$ cat config.mk
export PLATFORM = asap7
export DESIGN_NAME = pu_accum_flat
export DESIGN_NICKNAME = d
export VERILOG_FILES = /design/src/rtl/pu_pkg.sv /design/src/rtl/pu_accum_if.sv /design/src/rtl/pu_adder_tree.sv /design/src/rtl/pu_accum.sv /design/src/flat_wrapper.sv
export SDC_FILE = /design/constraint.sdc
export NUM_CORES = 1
export LEC_CHECK = 0
export BUFFER_PORTS_ARGS = -buffer_cell BUFx2_ASAP7_75t_R
export CELL_PAD_IN_SITES_DETAIL_PLACEMENT = 2
export CELL_PAD_IN_SITES_GLOBAL_PLACEMENT = 2
export CORE_MARGIN = 2.5
export CORE_UTILIZATION = 30
export CORNER = WC
export DETAILED_ROUTE_END_ITERATION = 6
export GPL_TIMING_DRIVEN = 0
export PLACE_DENSITY_LB_ADDON = 0.2
export SETUP_SLACK_MARGIN = 50.0
export SYNTH_ARGS = -nofsm -noshare
export SYNTH_HDL_FRONTEND = slang
export SYNTH_SLANG_ARGS = --single-unit
$ cat constraint.sdc
# times in ps, capacitances in fF
create_clock -name clk -period 1410 [get_ports clk]
set_input_delay 141 -clock clk [delete_from_list [all_inputs] [get_ports clk]]
set_output_delay 141 -clock clk [all_outputs]
set_load 1 [all_outputs]
$ cat src/rtl/pu_pkg.sv
// pu_pkg: shared types and helpers for the
// approximate-term accumulate unit.
package pu_pkg;

  localparam int XMAX = 32;

  typedef enum logic [1:0] {
    ACC_IDLE,
    ACC_RUN,
    OUT_HOLD
  } acc_state_t;

  function automatic int tree_depth(input int n_ch);
    return $clog2(n_ch);
  endfunction

  function automatic int sum_w(input int xlen, input int n_ch);
    return xlen + $clog2(n_ch);
  endfunction

  // {3'b100, op[xlen-2:2]}, built with shifts so
  // any xlen up to XMAX works
  function automatic logic [XMAX-1:0] approx_term(
    input logic [XMAX-1:0] op,
    input int              xlen
  );
    logic [XMAX-1:0] lo_mask;
    lo_mask = (XMAX'(1) << (xlen - 3)) - XMAX'(1);
    return ((op >> 2) & lo_mask)
         | (XMAX'(1) << (xlen - 1));
  endfunction

endpackage

$ cat src/rtl/pu_accum_if.sv
// pu_accum_if: beat input and frame result
// valid/ready channels of pu_accum.
interface pu_accum_if #(
  parameter int XLEN  = 5,
  parameter int N_CH  = 4,
  parameter int ACC_W = 12
);
  logic [N_CH*XLEN-1:0] in_data;
  logic [N_CH-1:0]      in_mode;
  logic                 in_last;
  logic                 in_valid;
  logic                 in_ready;
  logic [ACC_W-1:0]     out_data;
  logic                 out_ovf;
  logic                 out_valid;
  logic                 out_ready;

  modport master (
    output in_data, in_mode, in_last, in_valid,
    output out_ready,
    input  in_ready, out_data, out_ovf, out_valid
  );

  modport slave (
    input  in_data, in_mode, in_last, in_valid,
    input  out_ready,
    output in_ready, out_data, out_ovf, out_valid
  );
endinterface

$ cat src/rtl/pu_adder_tree.sv
// pu_adder_tree: pipelined pairwise sum of N_CH
// leaves; ports en (stall), leaf/valid/last in, sum out.
module pu_adder_tree
  import pu_pkg::*;
#(
  parameter  int XLEN = 5,
  parameter  int N_CH = 4,
  localparam int SW   = sum_w(XLEN, N_CH),
  localparam int DEP  = tree_depth(N_CH)
) (
  input  logic                 clk,
  input  logic                 rst,
  input  logic                 en,
  input  logic [N_CH*XLEN-1:0] leaf,
  input  logic                 leaf_valid,
  input  logic                 leaf_last,
  output logic [SW-1:0]        sum,
  output logic                 sum_valid,
  output logic                 sum_last
);

  // heap layout: node i sums kids 2i and 2i+1,
  // kids N_CH.. are the leaves, kid 1 is the root
  logic [SW-1:0]  node [1:N_CH-1];
  logic [SW-1:0]  kid  [1:2*N_CH-1];
  logic [DEP-1:0] vp;
  logic [DEP-1:0] lp;

  always_comb begin
    for (int i = 1; i < N_CH; i++)
      kid[i] = node[i];
    for (int c = 0; c < N_CH; c++)
      kid[N_CH+c] = SW'(leaf[c*XLEN +: XLEN]);
  end

  always_ff @(posedge clk or negedge rst) begin
    if (!rst) begin
      for (int i = 1; i < N_CH; i++)
        node[i] <= '0;
      vp <= '0;
      lp <= '0;
    end else if (en) begin
      for (int i = 1; i < N_CH; i++)
        node[i] <= kid[2*i] + kid[2*i+1];
      vp[0] <= leaf_valid;
      lp[0] <= leaf_last;
      for (int i = 1; i < DEP; i++) begin
        vp[i] <= vp[i-1];
        lp[i] <= lp[i-1];
      end
    end
  end

  assign sum       = kid[1];
  assign sum_valid = vp[DEP-1];
  assign sum_last  = lp[DEP-1];

endmodule

$ cat src/rtl/pu_accum.sv
// pu_accum: term stage, adder tree, frame accumulator;
// ports clk, rst (async, low), bus (pu_accum_if.slave).
module pu_accum
  import pu_pkg::*;
#(
  parameter int XLEN  = 5,
  parameter int N_CH  = 4,
  parameter int ACC_W = 12,
  parameter bit SAT   = 1'b1
) (
  input logic       clk,
  input logic       rst,
  pu_accum_if.slave bus
);

  localparam int SW = sum_w(XLEN, N_CH);

  logic                 adv;
  logic                 beat;
  logic [N_CH*XLEN-1:0] term_d;
  logic [N_CH*XLEN-1:0] term_q;
  logic                 t_valid;
  logic                 t_last;
  logic [SW-1:0]        s_sum;
  logic                 s_valid;
  logic                 s_last;
  acc_state_t           state;
  acc_state_t           state_d;
  logic [ACC_W-1:0]     acc;
  logic [ACC_W-1:0]     acc_d;
  logic                 ovf;
  logic                 ovf_d;
  logic [ACC_W-1:0]     res_q;
  logic [ACC_W-1:0]     res_d;
  logic                 rovf_q;
  logic                 rovf_d;
  logic [ACC_W:0]       tot;
  logic [ACC_W-1:0]     nxt;
  logic                 nxt_ovf;

  assign adv           = !(bus.out_valid && !bus.out_ready);
  assign bus.in_ready  = adv;
  assign bus.out_valid = (state == OUT_HOLD);
  assign bus.out_data  = res_q;
  assign bus.out_ovf   = rovf_q;

  always_comb begin
    term_d = '0;
    for (int c = 0; c < N_CH; c++)
      term_d[c*XLEN +: XLEN] = bus.in_mode[c]
        ? XLEN'(approx_term(
            XMAX'(bus.in_data[c*XLEN +: XLEN]), XLEN))
        : bus.in_data[c*XLEN +: XLEN];
  end

  always_ff @(posedge clk or negedge rst) begin
    if (!rst) begin
      term_q  <= '0;
      t_valid <= 1'b0;
      t_last  <= 1'b0;
    end else if (adv) begin
      term_q  <= term_d;
      t_valid <= bus.in_valid;
      t_last  <= bus.in_last;
    end
  end

  pu_adder_tree #(
    .XLEN (XLEN),
    .N_CH (N_CH)
  ) u_tree (
    .clk        (clk),
    .rst        (rst),
    .en         (adv),
    .leaf       (term_q),
    .leaf_valid (t_valid),
    .leaf_last  (t_last),
    .sum        (s_sum),
    .sum_valid  (s_valid),
    .sum_last   (s_last)
  );

  // acc is zero outside ACC_RUN, so one adder
  // serves the first beat of a frame as well
  assign tot     = {1'b0, acc} + (ACC_W+1)'(s_sum);
  assign nxt     = (SAT && tot[ACC_W]) ? '1
                 : tot[ACC_W-1:0];
  assign nxt_ovf = ovf | tot[ACC_W];
  assign beat    = s_valid && adv;

  always_comb begin
    state_d = state;
    acc_d   = acc;
    ovf_d   = ovf;
    res_d   = res_q;
    rovf_d  = rovf_q;
    unique case (state)
      ACC_IDLE, ACC_RUN: state_d = state;
      OUT_HOLD: if (adv) state_d = ACC_IDLE;
      default:  state_d = ACC_IDLE;
    endcase
    // a beat landing on the output handshake
    // starts the next frame right away
    if (beat) begin
      if (s_last) begin
        res_d   = nxt;
        rovf_d  = nxt_ovf;
        acc_d   = '0;
        ovf_d   = 1'b0;
        state_d = OUT_HOLD;
      end else begin
        acc_d   = nxt;
        ovf_d   = nxt_ovf;
        state_d = ACC_RUN;
      end
    end
  end

  always_ff @(posedge clk or negedge rst) begin
    if (!rst) begin
      state  <= ACC_IDLE;
      acc    <= '0;
      ovf    <= 1'b0;
      res_q  <= '0;
      rovf_q <= 1'b0;
    end else begin
      state  <= state_d;
      acc    <= acc_d;
      ovf    <= ovf_d;
      res_q  <= res_d;
      rovf_q <= rovf_d;
    end
  end

endmodule

$ cat src/flat_wrapper.sv
// flat-port wrapper written by rule: the top's interface ports become plain ports
module pu_accum_flat import pu_pkg::*;
#(
  parameter int XLEN  = 5,
  parameter int N_CH  = 4,
  parameter int ACC_W = 12,
  parameter bit SAT   = 1'b1
)
  (clk, rst, bus_in_data, bus_in_mode, bus_in_last, bus_in_valid, bus_out_ready, bus_in_ready, bus_out_data, bus_out_ovf, bus_out_valid);
  pu_accum_if #(.XLEN(XLEN), .N_CH(N_CH), .ACC_W(ACC_W)) bus_i ();
  input logic clk;
  input logic rst;
  input wire logic [$bits(bus_i.in_data)-1:0] bus_in_data;
  input wire logic [$bits(bus_i.in_mode)-1:0] bus_in_mode;
  input wire logic [$bits(bus_i.in_last)-1:0] bus_in_last;
  input wire logic [$bits(bus_i.in_valid)-1:0] bus_in_valid;
  input wire logic [$bits(bus_i.out_ready)-1:0] bus_out_ready;
  output wire logic [$bits(bus_i.in_ready)-1:0] bus_in_ready;
  output wire logic [$bits(bus_i.out_data)-1:0] bus_out_data;
  output wire logic [$bits(bus_i.out_ovf)-1:0] bus_out_ovf;
  output wire logic [$bits(bus_i.out_valid)-1:0] bus_out_valid;
  assign bus_i.in_data = bus_in_data;
  assign bus_i.in_mode = bus_in_mode;
  assign bus_i.in_last = bus_in_last;
  assign bus_i.in_valid = bus_in_valid;
  assign bus_i.out_ready = bus_out_ready;
  assign bus_in_ready = bus_i.in_ready;
  assign bus_out_data = bus_i.out_data;
  assign bus_out_ovf = bus_i.out_ovf;
  assign bus_out_valid = bus_i.out_valid;
  pu_accum #(.XLEN(XLEN), .N_CH(N_CH), .ACC_W(ACC_W), .SAT(SAT)) u_core (.clk(clk), .rst(rst), .bus(bus_i));
endmodule
After elaboration in Yosys (flattened, before gate mapping)
Index checks and enable logic that the tools add are counted.

Output and inout port bits: 15. Input bits: 29. Logic and storage cells: 41. Register bits: 75.

Mux-type cells: 11. Equality and inequality tests: 4. Bitwise gates (word level): 1. Reductions and logical operators: 8. $add $sub $neg: 4.

Operators with widths (number): 12-bit two-way mux (2); 5-bit two-way mux (4); 12-bit by 7-bit adder with 13-bit output (1); 5-bit by 5-bit adder with 6-bit output (2); 7-bit adder (1); 2-bit two-way mux (3); 2-bit case mux with 2 select lines (1); 2-bit AND reduction (2); 3-bit inequality test, second input constant (1); 2-bit by 1-bit == test with 1-bit output, second input constant (1); 2-bit == test, second input constant (1); 1-bit logical AND (2); 1-bit logical NOT (2); 2-bit logical NOT (1); 2-bit by 1-bit inequality test with 1-bit output, second input constant (1); 2-bit OR reduction (1); 1-bit two-way mux (1); 1-bit bitwise OR (1).

Longest topological paths before layout
Gate-level depths: netlist (run 1).

Depth after elaboration: 6. Mapped depth: 11. Gate-level depth less buffers: 10.

By module
A second synthesis (run 1) with hierarchy kept.

Cell total of the unflattened synthesis: 488. Area total of the unflattened synthesis: 67.535 um^2.

Modules (own cells, without submodules): pu_accum (cells each 324, sequential area each 18.954 um^2, times used 1, area an instance 44.090 um^2); pu_adder_tree (cells each 164, sequential area each 8.719 um^2, times used 1, area an instance 23.445 um^2).

Worst setup path after synthesis (run 1)
Ideal clock, no wire load.

Path kind: register to register. From: register u_core.acc[0]. To: register u_core.res_q[10] (netlist: u_core.bus.out_data[10]). Path buffers: 1. Arrival: 577.2 ps. Slack: 822.2 ps. Period minus slack after synthesis: 587.8 ps. Stages on the path, launching flop included: 11. Library setup time: 10.6 ps. Required time: 1399.4 ps. Path through: DFFASRHQNx1 -> OR2x2 -> FAx1 -> INVx1 -> MAJx2 -> MAJx2 -> OA22x2 -> OR3x1 -> OR4x1 -> OA211x2 -> BUFx6f.

Cells in the longest elaborated chain, start to end: 2.

Ends and longest elaborated chain: from (decl) (RTL line pu_accum.sv:29) `logic [ACC_W-1:0] acc;`; from (signal assigned) (RTL line pu_accum.sv:122) `acc <= '0;`; from (signal assigned) (RTL line pu_accum.sv:128) `acc <= acc_d;`; 12-bit by 7-bit adder with 13-bit output (RTL line pu_accum.sv:85) `assign tot = {1'b0, acc} + (ACC_W+1)'(s_sum);`; 12-bit two-way mux (RTL line pu_accum.sv:86) `assign nxt = (SAT && tot[ACC_W]) ? '1`; to (signal assigned) (RTL line pu_accum.sv:130) `res_q <= res_d;`; to (decl) (RTL line pu_accum.sv:33) `logic [ACC_W-1:0] res_q;`.

No other way between the ends. A chain may end at the register's enable or synchronous reset.

Worst setup path in the final report (run 1)
From: register u_core.state[1]. To: output bus_in_ready.

Cells in the longest elaborated chain, start to end: 3.

Ends and longest elaborated chain: from (decl) (RTL line pu_accum.sv:27) `acc_state_t state;`; from (signal assigned) (RTL line pu_accum.sv:127) `state <= state_d;`; 2-bit == test (RTL line pu_accum.sv:43) `assign bus.out_valid = (state == OUT_HOLD);`; 1-bit logical AND (RTL line pu_accum.sv:41) `assign adv = !(bus.out_valid && !bus.out_ready);`; 1-bit logical NOT (RTL line pu_accum.sv:41); to (decl) (RTL line flat_wrapper.sv:18) `output wire logic [$bits(bus_i.in_ready)-1:0] bus_in_ready;`.

No other way between the ends.

==> run_results.csv, run 1 <==
group,metric,value,unit
yosys,yosys.area_share.xor_xnor,0.0512,
clocking,cts_num_sinks,73,
grt,gr-total-overflow,0,
sta,maxSlewHeadroom,0.642,
critical_path,endpoint_kind,"output pin",
sta,drv_slew,0,
pwr,power_frac_comb,0.548,
grt,grt_pass1_vias,4038,
floorplan,initial_core_util,0.309,
critical_path,start_kind,"flop",
grt,grt_max_degree,30,
final_layout,final_util,0.370,
route,drt_iter0_markers,74,
job,cap_violations,0,
min_path,hp-class,"in -> async",
sta,fin_setup_tns,0,ps
sta,hold_viol_final,0,
placement,gp_congestion,0.517,
yosys,ys_types,36,
final_layout,area_delta_synth_final,19.5,%
critical_path,cp_data_required_time,1269,ps
placement,numPortBuffers,43,
route,ant_nets,0,
route,avgRoutedWirePerCell,2.00,um
yosys,synth_top_area_cell,"DFFASRHQNx1",
clocking,clk_latency,93,ps
route,routed_via_density,5.96,
pwr,intPower,0.170,mW
pwr,cellPowerDensity,3810,mW/mm^2
route,wl,1.29,mm
clocking,cts_max_level,3,
run_status,outcome,"complete, no violations",
yosys,yosysWarnings,1,
sta,worst_pin_slew,115,ps
floorplan,die_area,366,sq um
yosys,synth_area,59.8,sq um
yosys,ys_seq_elements,73,
critical_path,worst-setup-path-type,"reg -> out",
yosys,synth_simple_gate_area_frac,0.147,
sta,fin_crit,690,ps
route,detailroute.via_count,3847,
yosys,synth_area_per_cell,0.146,sq um
clocking,cts_tree,"built",
yosys,synthTopCellsByArea,"DFFASRHQNx1, AO21x1, INVx1",
yosys,synth_top_area_frac,0.463,
yosys,ys_seq_area_frac,0.463,
route,drc_errors,0,
final_layout,drive_above_1_share,0.333,
sta,post-route-period-util,0.490,
critical_path,cp_max_fo,10,
floorplan,core,193,sq um
yosys,synthAdderAreaFrac,0.0619,
final_layout,n_antenna_cell,0,
route,drt_first_pass_iters,3,
pwr,p_switching,0.102,mW
sta,rsz0062_at_grt,"no",
clocking,cts_hold_buf,0,
placement,post-dp-hpwl,1.02,mm
grt,grt.total_usage,0.0450,
clocking,clockRootBuffer,"BUFx4",
floorplan,io_pins,44,
clocking,numCtsBuffers,9,
clocking,clk_pin_slew,37,ps
clocking,ctsResizeCount,0,
pwr,p_clk_frac,0.121,
clocking,clockBufferDepth,2,
pwr,irDropWorstVdd,780,uV
pwr,sw_frac_of_total,0.374,
sta,setup_viol,0,
pwr,leakage,632,nW
yosys,synth_comb_area_leader,"compound AO/OA/AOI/OAI gates",
clocking,cts_setup_buffers,0,
grt,grt_first_pass_wirelength,2.10,mm
floorplan,die_h,19.1,um
sta,fin_skew,5.98,ps
yosys,synth_cells,410,
critical_path,arrival,549,ps
yosys,synth_compound_area_frac,0.198,
pwr,p_seq_frac,0.331,
final_layout,fin_nets,580,
floorplan,fp.dieW,19.1,um
floorplan,rows,51,
sta,timing.fmax,1450,MHz
[cell usage after synthesis, drive strengths merged]
library cell and number:
OA31 1, AOI211 1, OR2 7, TIEHI 1, OR3 13, XOR2 8, OA211 9, FA 13
OA22 1, BUF 23, AO21 38, OR4 5, NOR2 16, AOI22 3, AO221 2, AND3 15
XNOR2 11, AND2 27, OA222 1, AOI21 20, OAI21 5, OAI22 3, AO32 2, DFFASRHQN 73
OA21 24, INV 66, NAND2 13, NAND3 1, MAJ 8
[power groups by stage]
stage,Sequential [mW],Combinational (mW),Clock [mW]
global route,0.0919,0.159,0.0356
CTS,0.0906,0.152,0.0340
floorplan,0.0888,0.129,0
global placement,0.0914,0.149,0
finish,0.0901,0.149,0.0329
detailed placement,0.0919,0.151,0
[cell families (layout without fill, tap and decap cells)]
kind of cell | count (synthesis) | count (layout)
AO/OA/AOI/OAI | 110 | 110
AND/OR/NAND/NOR | 97 | 97
buffers and inverters | 89 | 150
flip-flops | 73 | 73
adder cells (fa/ha/maj) | 21 | 21
XOR/XNOR | 19 | 19
other | 1 | 73
[metrics by stage]
stage | worst slack, ps | std cells | power, mW | area, sq um | hold WS [ps]
6_report | 720 | 645 | 0.272 | 71.5 | 53.6
5_1_grt | 683 | 645 | 0.286 | 71.5 | 45.0
4_1_cts | 710 | 645 | 0.276 | 71.5 | 47.8
3_5_place_dp | 767 | 629 | 0.243 | 69.7 | 84.3
3_3_place_gp | 767 | 627 | 0.240 | 69.1 | 81.7
2_1_floorplan | 822 | 482 | 0.218 | 63.0 | 79.4
[final timing paths]
kind,to,slack [ps],startpoint,depth (start not counted)
min,u_core.bus.out_data[5],54,rst,1
max reg2reg,u_core.bus.out_data[4],788,u_core.u_tree.sum[0],10
min in group clk,u_core.t_last,73,bus_in_last,2
max,bus_in_ready,720,u_core.state[1],7
min reg2reg,u_core.u_tree.vp[1],82,u_core.u_tree.vp[0],1
max in group asynchronous,u_core.term_q[2],1216,rst,3
[flip-flops by register name, indices dropped and copies added, names as in the netlist]
signal and flops:
u_core.acc 12, u_core.bus.out_data 12, u_core.bus.out_ovf 1, u_core.ovf 1, u_core.state 2, u_core.t_last 1, u_core.t_valid 1, u_core.term_q 20
u_core.u_tree.kid 12, u_core.u_tree.lp 2, u_core.u_tree.sum 7, u_core.u_tree.vp 2
[per-layer routing]
layer | wire length (um) | vias to the layer above | part of all wire | track usage
M3 | 663 | 108 | 0.51 | 0.0948
M4 | 98 | 26 | 0.076 | 0.0210
M2 | 495 | 2229 | 0.38 | 0.0878
M1 | - | 1484 | - | -
M7 | 0 | - | 0 | 0
M6 | 0 | 0 | 0 | 0
M5 | 35 | 0 | 0.027 | 0.0150
[final cells by class]
class / instances / area [sq um]
buffer: 23 / 1.82
clock buffer: 12 / 1.44
clock inverter: 4 / 0.306
fill: 1134 / 122
inverter: 66 / 2.89
multi-input combinational: 247 / 27.4
sequential: 73 / 27.7
tap: 102 / 2.97
tie: 73 / 3.19
timing repair buffer: 45 / 3.81
[critical path, cell delays in order, from the launching register on]
cell         delay [ps]
DFFASRHQNx1         104
INVx1                26
AND3x1               39
BUFx2                50
INVx1                44
BUFx2                69
BUFx2                72
BUFx2                47
[cells in the final DEF (no fill, tap or decap), drive strengths merged, types with 7 or more instances in the layout]
| cell | synthesis | final |
|---|---|---|
| AND3 | 15 | 15 |
| OA211 | 9 | 9 |
| AOI21 | 20 | 20 |
| INV | 66 | 70 |
| FA | 13 | 13 |
| NAND2 | 13 | 13 |
| XOR2 | 8 | 8 |
| OA21 | 24 | 24 |
| OR3 | 13 | 13 |
| XNOR2 | 11 | 11 |
| TIEHI | 1 | 73 |
| AO21 | 38 | 38 |
| NOR2 | 16 | 16 |
| MAJ | 8 | 8 |
| OR2 | 7 | 7 |
| DFFASRHQN | 73 | 73 |
| AND2 | 27 | 27 |
| BUF | 23 | 80 |
Note: power is estimated with default switching activity, not from simulation.
==> run 2, diff against run 1 <==
clock period = 580 ps   (was 1410 ps; I/O delays follow)
==> run 2 against run 1 <==
  * Register-to-register slack worse by 770 ps
  * Wire length up 4.0%
  * Final cell count is 4.2% higher
  * Critical path type is now reg -> reg
  * Largest power group unchanged
==> run_results.csv, run 2 (synthesis results as in run 1) <==
group,metric,value,unit
run_status,outcome,"complete, no violations",
floorplan,core,193,sq um
sta,whs,7.84,ps
floorplan,rows,51,
route,drt_first_pass_iters,4,
final_layout,n_antenna_cell,0,
critical_path,cp_max_fo,3,
clocking,clockBufferDepth,2,
placement,gp_congestion,0.517,
floorplan,fp.dieW,19.1,um
pwr,power_frac_comb,0.567,
sta,fin_skew,6.94,ps
route,avgRoutedWirePerCell,2.00,um
sta,setup_viol,0,
pwr,p_clk_frac,0.118,
floorplan,die_area,366,sq um
clocking,cts_num_sinks,73,
final_layout,stdcell_area,74.3,sq um
pwr,cellPowerDensity,9230,mW/mm^2
critical_path,cp_data_required_time,673,ps
job,cap_violations,0,
final_layout,fillerInstances,1179,
grt,grt_pass1_vias,4038,
final_layout,multi_input_area,27.5,sq um
final_layout,seq_area,27.7,sq um
floorplan,initial_core_util,0.309,
critical_path,worst-setup-path-type,"reg -> reg",
sta,fin_setup_tns,0,ps
final_layout,area_delta_synth_final,24.3,%
pwr,sw_frac_of_total,0.372,
floorplan,die_h,19.1,um
final_layout,layout_common_cells,"BUFx2, DFFASRHQNx1, TIEHIx1",
final_layout,fin_nets,607,
sta,rsz0062_at_grt,"yes",
route,ant_nets,0,
critical_path,endpoint_kind,"flop",
clocking,cts_tree,"built",
clocking,numCtsBuffers,9,
final_layout,largest_reg_flops,20,
grt,grt_max_degree,35,
clocking,clockRootBuffer,"BUFx4",
clocking,cts_max_level,3,
pwr,leakage,702,nW
sta,worst_pin_slew,117,ps
critical_path,arrival,651,ps
pwr,total_power,0.686,mW
route,drt_iter0_markers,81,
pwr,irDropWorstVdd,2160,uV
placement,numPortBuffers,43,
placement,place_area,69.8,sq um
pwr,p_switching,0.256,mW
critical_path,r2r_setup_slack,21,ps
final_layout,top_register,"u_core.term_q",
route,wl,1.35,mm
pwr,intPower,0.430,mW
sta,hold_viol_final,0,
placement,post-dp-hpwl,1.02,mm
floorplan,io_pins,44,
grt,grt_first_pass_wirelength,2.13,mm
final_layout,drive_above_1_share,0.370,
route,drc_errors,0,
final_layout,layout_commonest_cell,"BUFx2",
critical_path,start_kind,"flop",
sta,timing.fmax,1790,MHz
clocking,clk_latency,95,ps
sta,maxSlewHeadroom,0.633,
clocking,clk_pin_slew,38,ps
sta,post-route-period-util,0.963,
pwr,p_seq_frac,0.315,
grt,grt.total_usage,0.0458,
route,detailroute.via_count,4004,
grt,gr-total-overflow,0,
route,routed_via_density,5.96,
min_path,hp-class,"in -> async",
sta,drv_slew,0,
sta,fin_crit,559,ps
-- run 2: changes by cell type in the layout (fill, tap and decap cells not counted), sizes merged --
cell / change
BUF: +27
-- run 2: worst paths after layout --
path,to,from,cells past startpoint
max,u_core.bus.out_data[10],u_core.u_tree.sum[0],10
min,u_core.bus.out_data[11],rst,3
max reg2reg,u_core.bus.out_data[10],u_core.u_tree.sum[0],10
min reg2reg,u_core.bus.out_data[5],u_core.bus.out_data[5],1
max in group asynchronous,u_core.term_q[2],rst,4
min in group clk,u_core.term_q[7],bus_in_data[7],3
-- run 2: per-layer routing --
layer,track usage,share of wire,routed length [um]
M3,0.0960,0.51,686
M7,0,0,0
M6,0,0,0
M5,0.0138,0.025,34
M4,0.0208,0.072,97
M2,0.0915,0.39,526
-- run 2: cell type report --
class	count	area share
tie	73	0.0430
timing repair buffer	72	0.0824
clock inverter	4	0.00412
buffer	23	0.0292
multi-input combinational	247	0.370
clock buffer	12	0.0194
sequential	73	0.372
tap	102	0.0400
inverter	66	0.0394
-- run 2: repair_timing --
item | CTS | global route
setup buffers | 16 | 6
endpoints found under the setup margin | 25 | 25
pin swaps | 5 | 12
gates resized for setup | 9 | 19
hold buffers | 4 | 0
endpoints found under the hold margin | 19 | 0
gates cloned | 0 | 1
-- run 2: power by group through the flow --
stage / Sequential, mW / Combinational [mW] / Clock (mW)
after floorplan: 0.216 / 0.313 / 0
after global placement: 0.222 / 0.361 / 0
after detailed placement: 0.223 / 0.367 / 0
after CTS: 0.217 / 0.384 / 0.0827
after global routing: 0.220 / 0.413 / 0.0862
final: 0.216 / 0.389 / 0.0812
-- run 2: through the flow --
stage / worst slack, ps / instances / utilization
5_1_grt: 3.08 / 672 / 0.384
3_3_place_gp: -28.2 / 627 / 0.358
6_report: 21.3 / 672 / 0.384
4_1_cts: 20.6 / 665 / 0.379
2_1_floorplan: -7.50 / 482 / -
3_5_place_dp: -30.7 / 629 / 0.361
-- run 2: worst max-delay path, stage by stage, from the launching register on --
cell	delay, ps
DFFASRHQNx1	100
OR2x2	45
FAx1	40
INVx1	27
MAJx2	47
MAJx2	45
OA22x2	48
OR3x1	59
OR4x1	60
OA211x2	58
BUFx6f	28
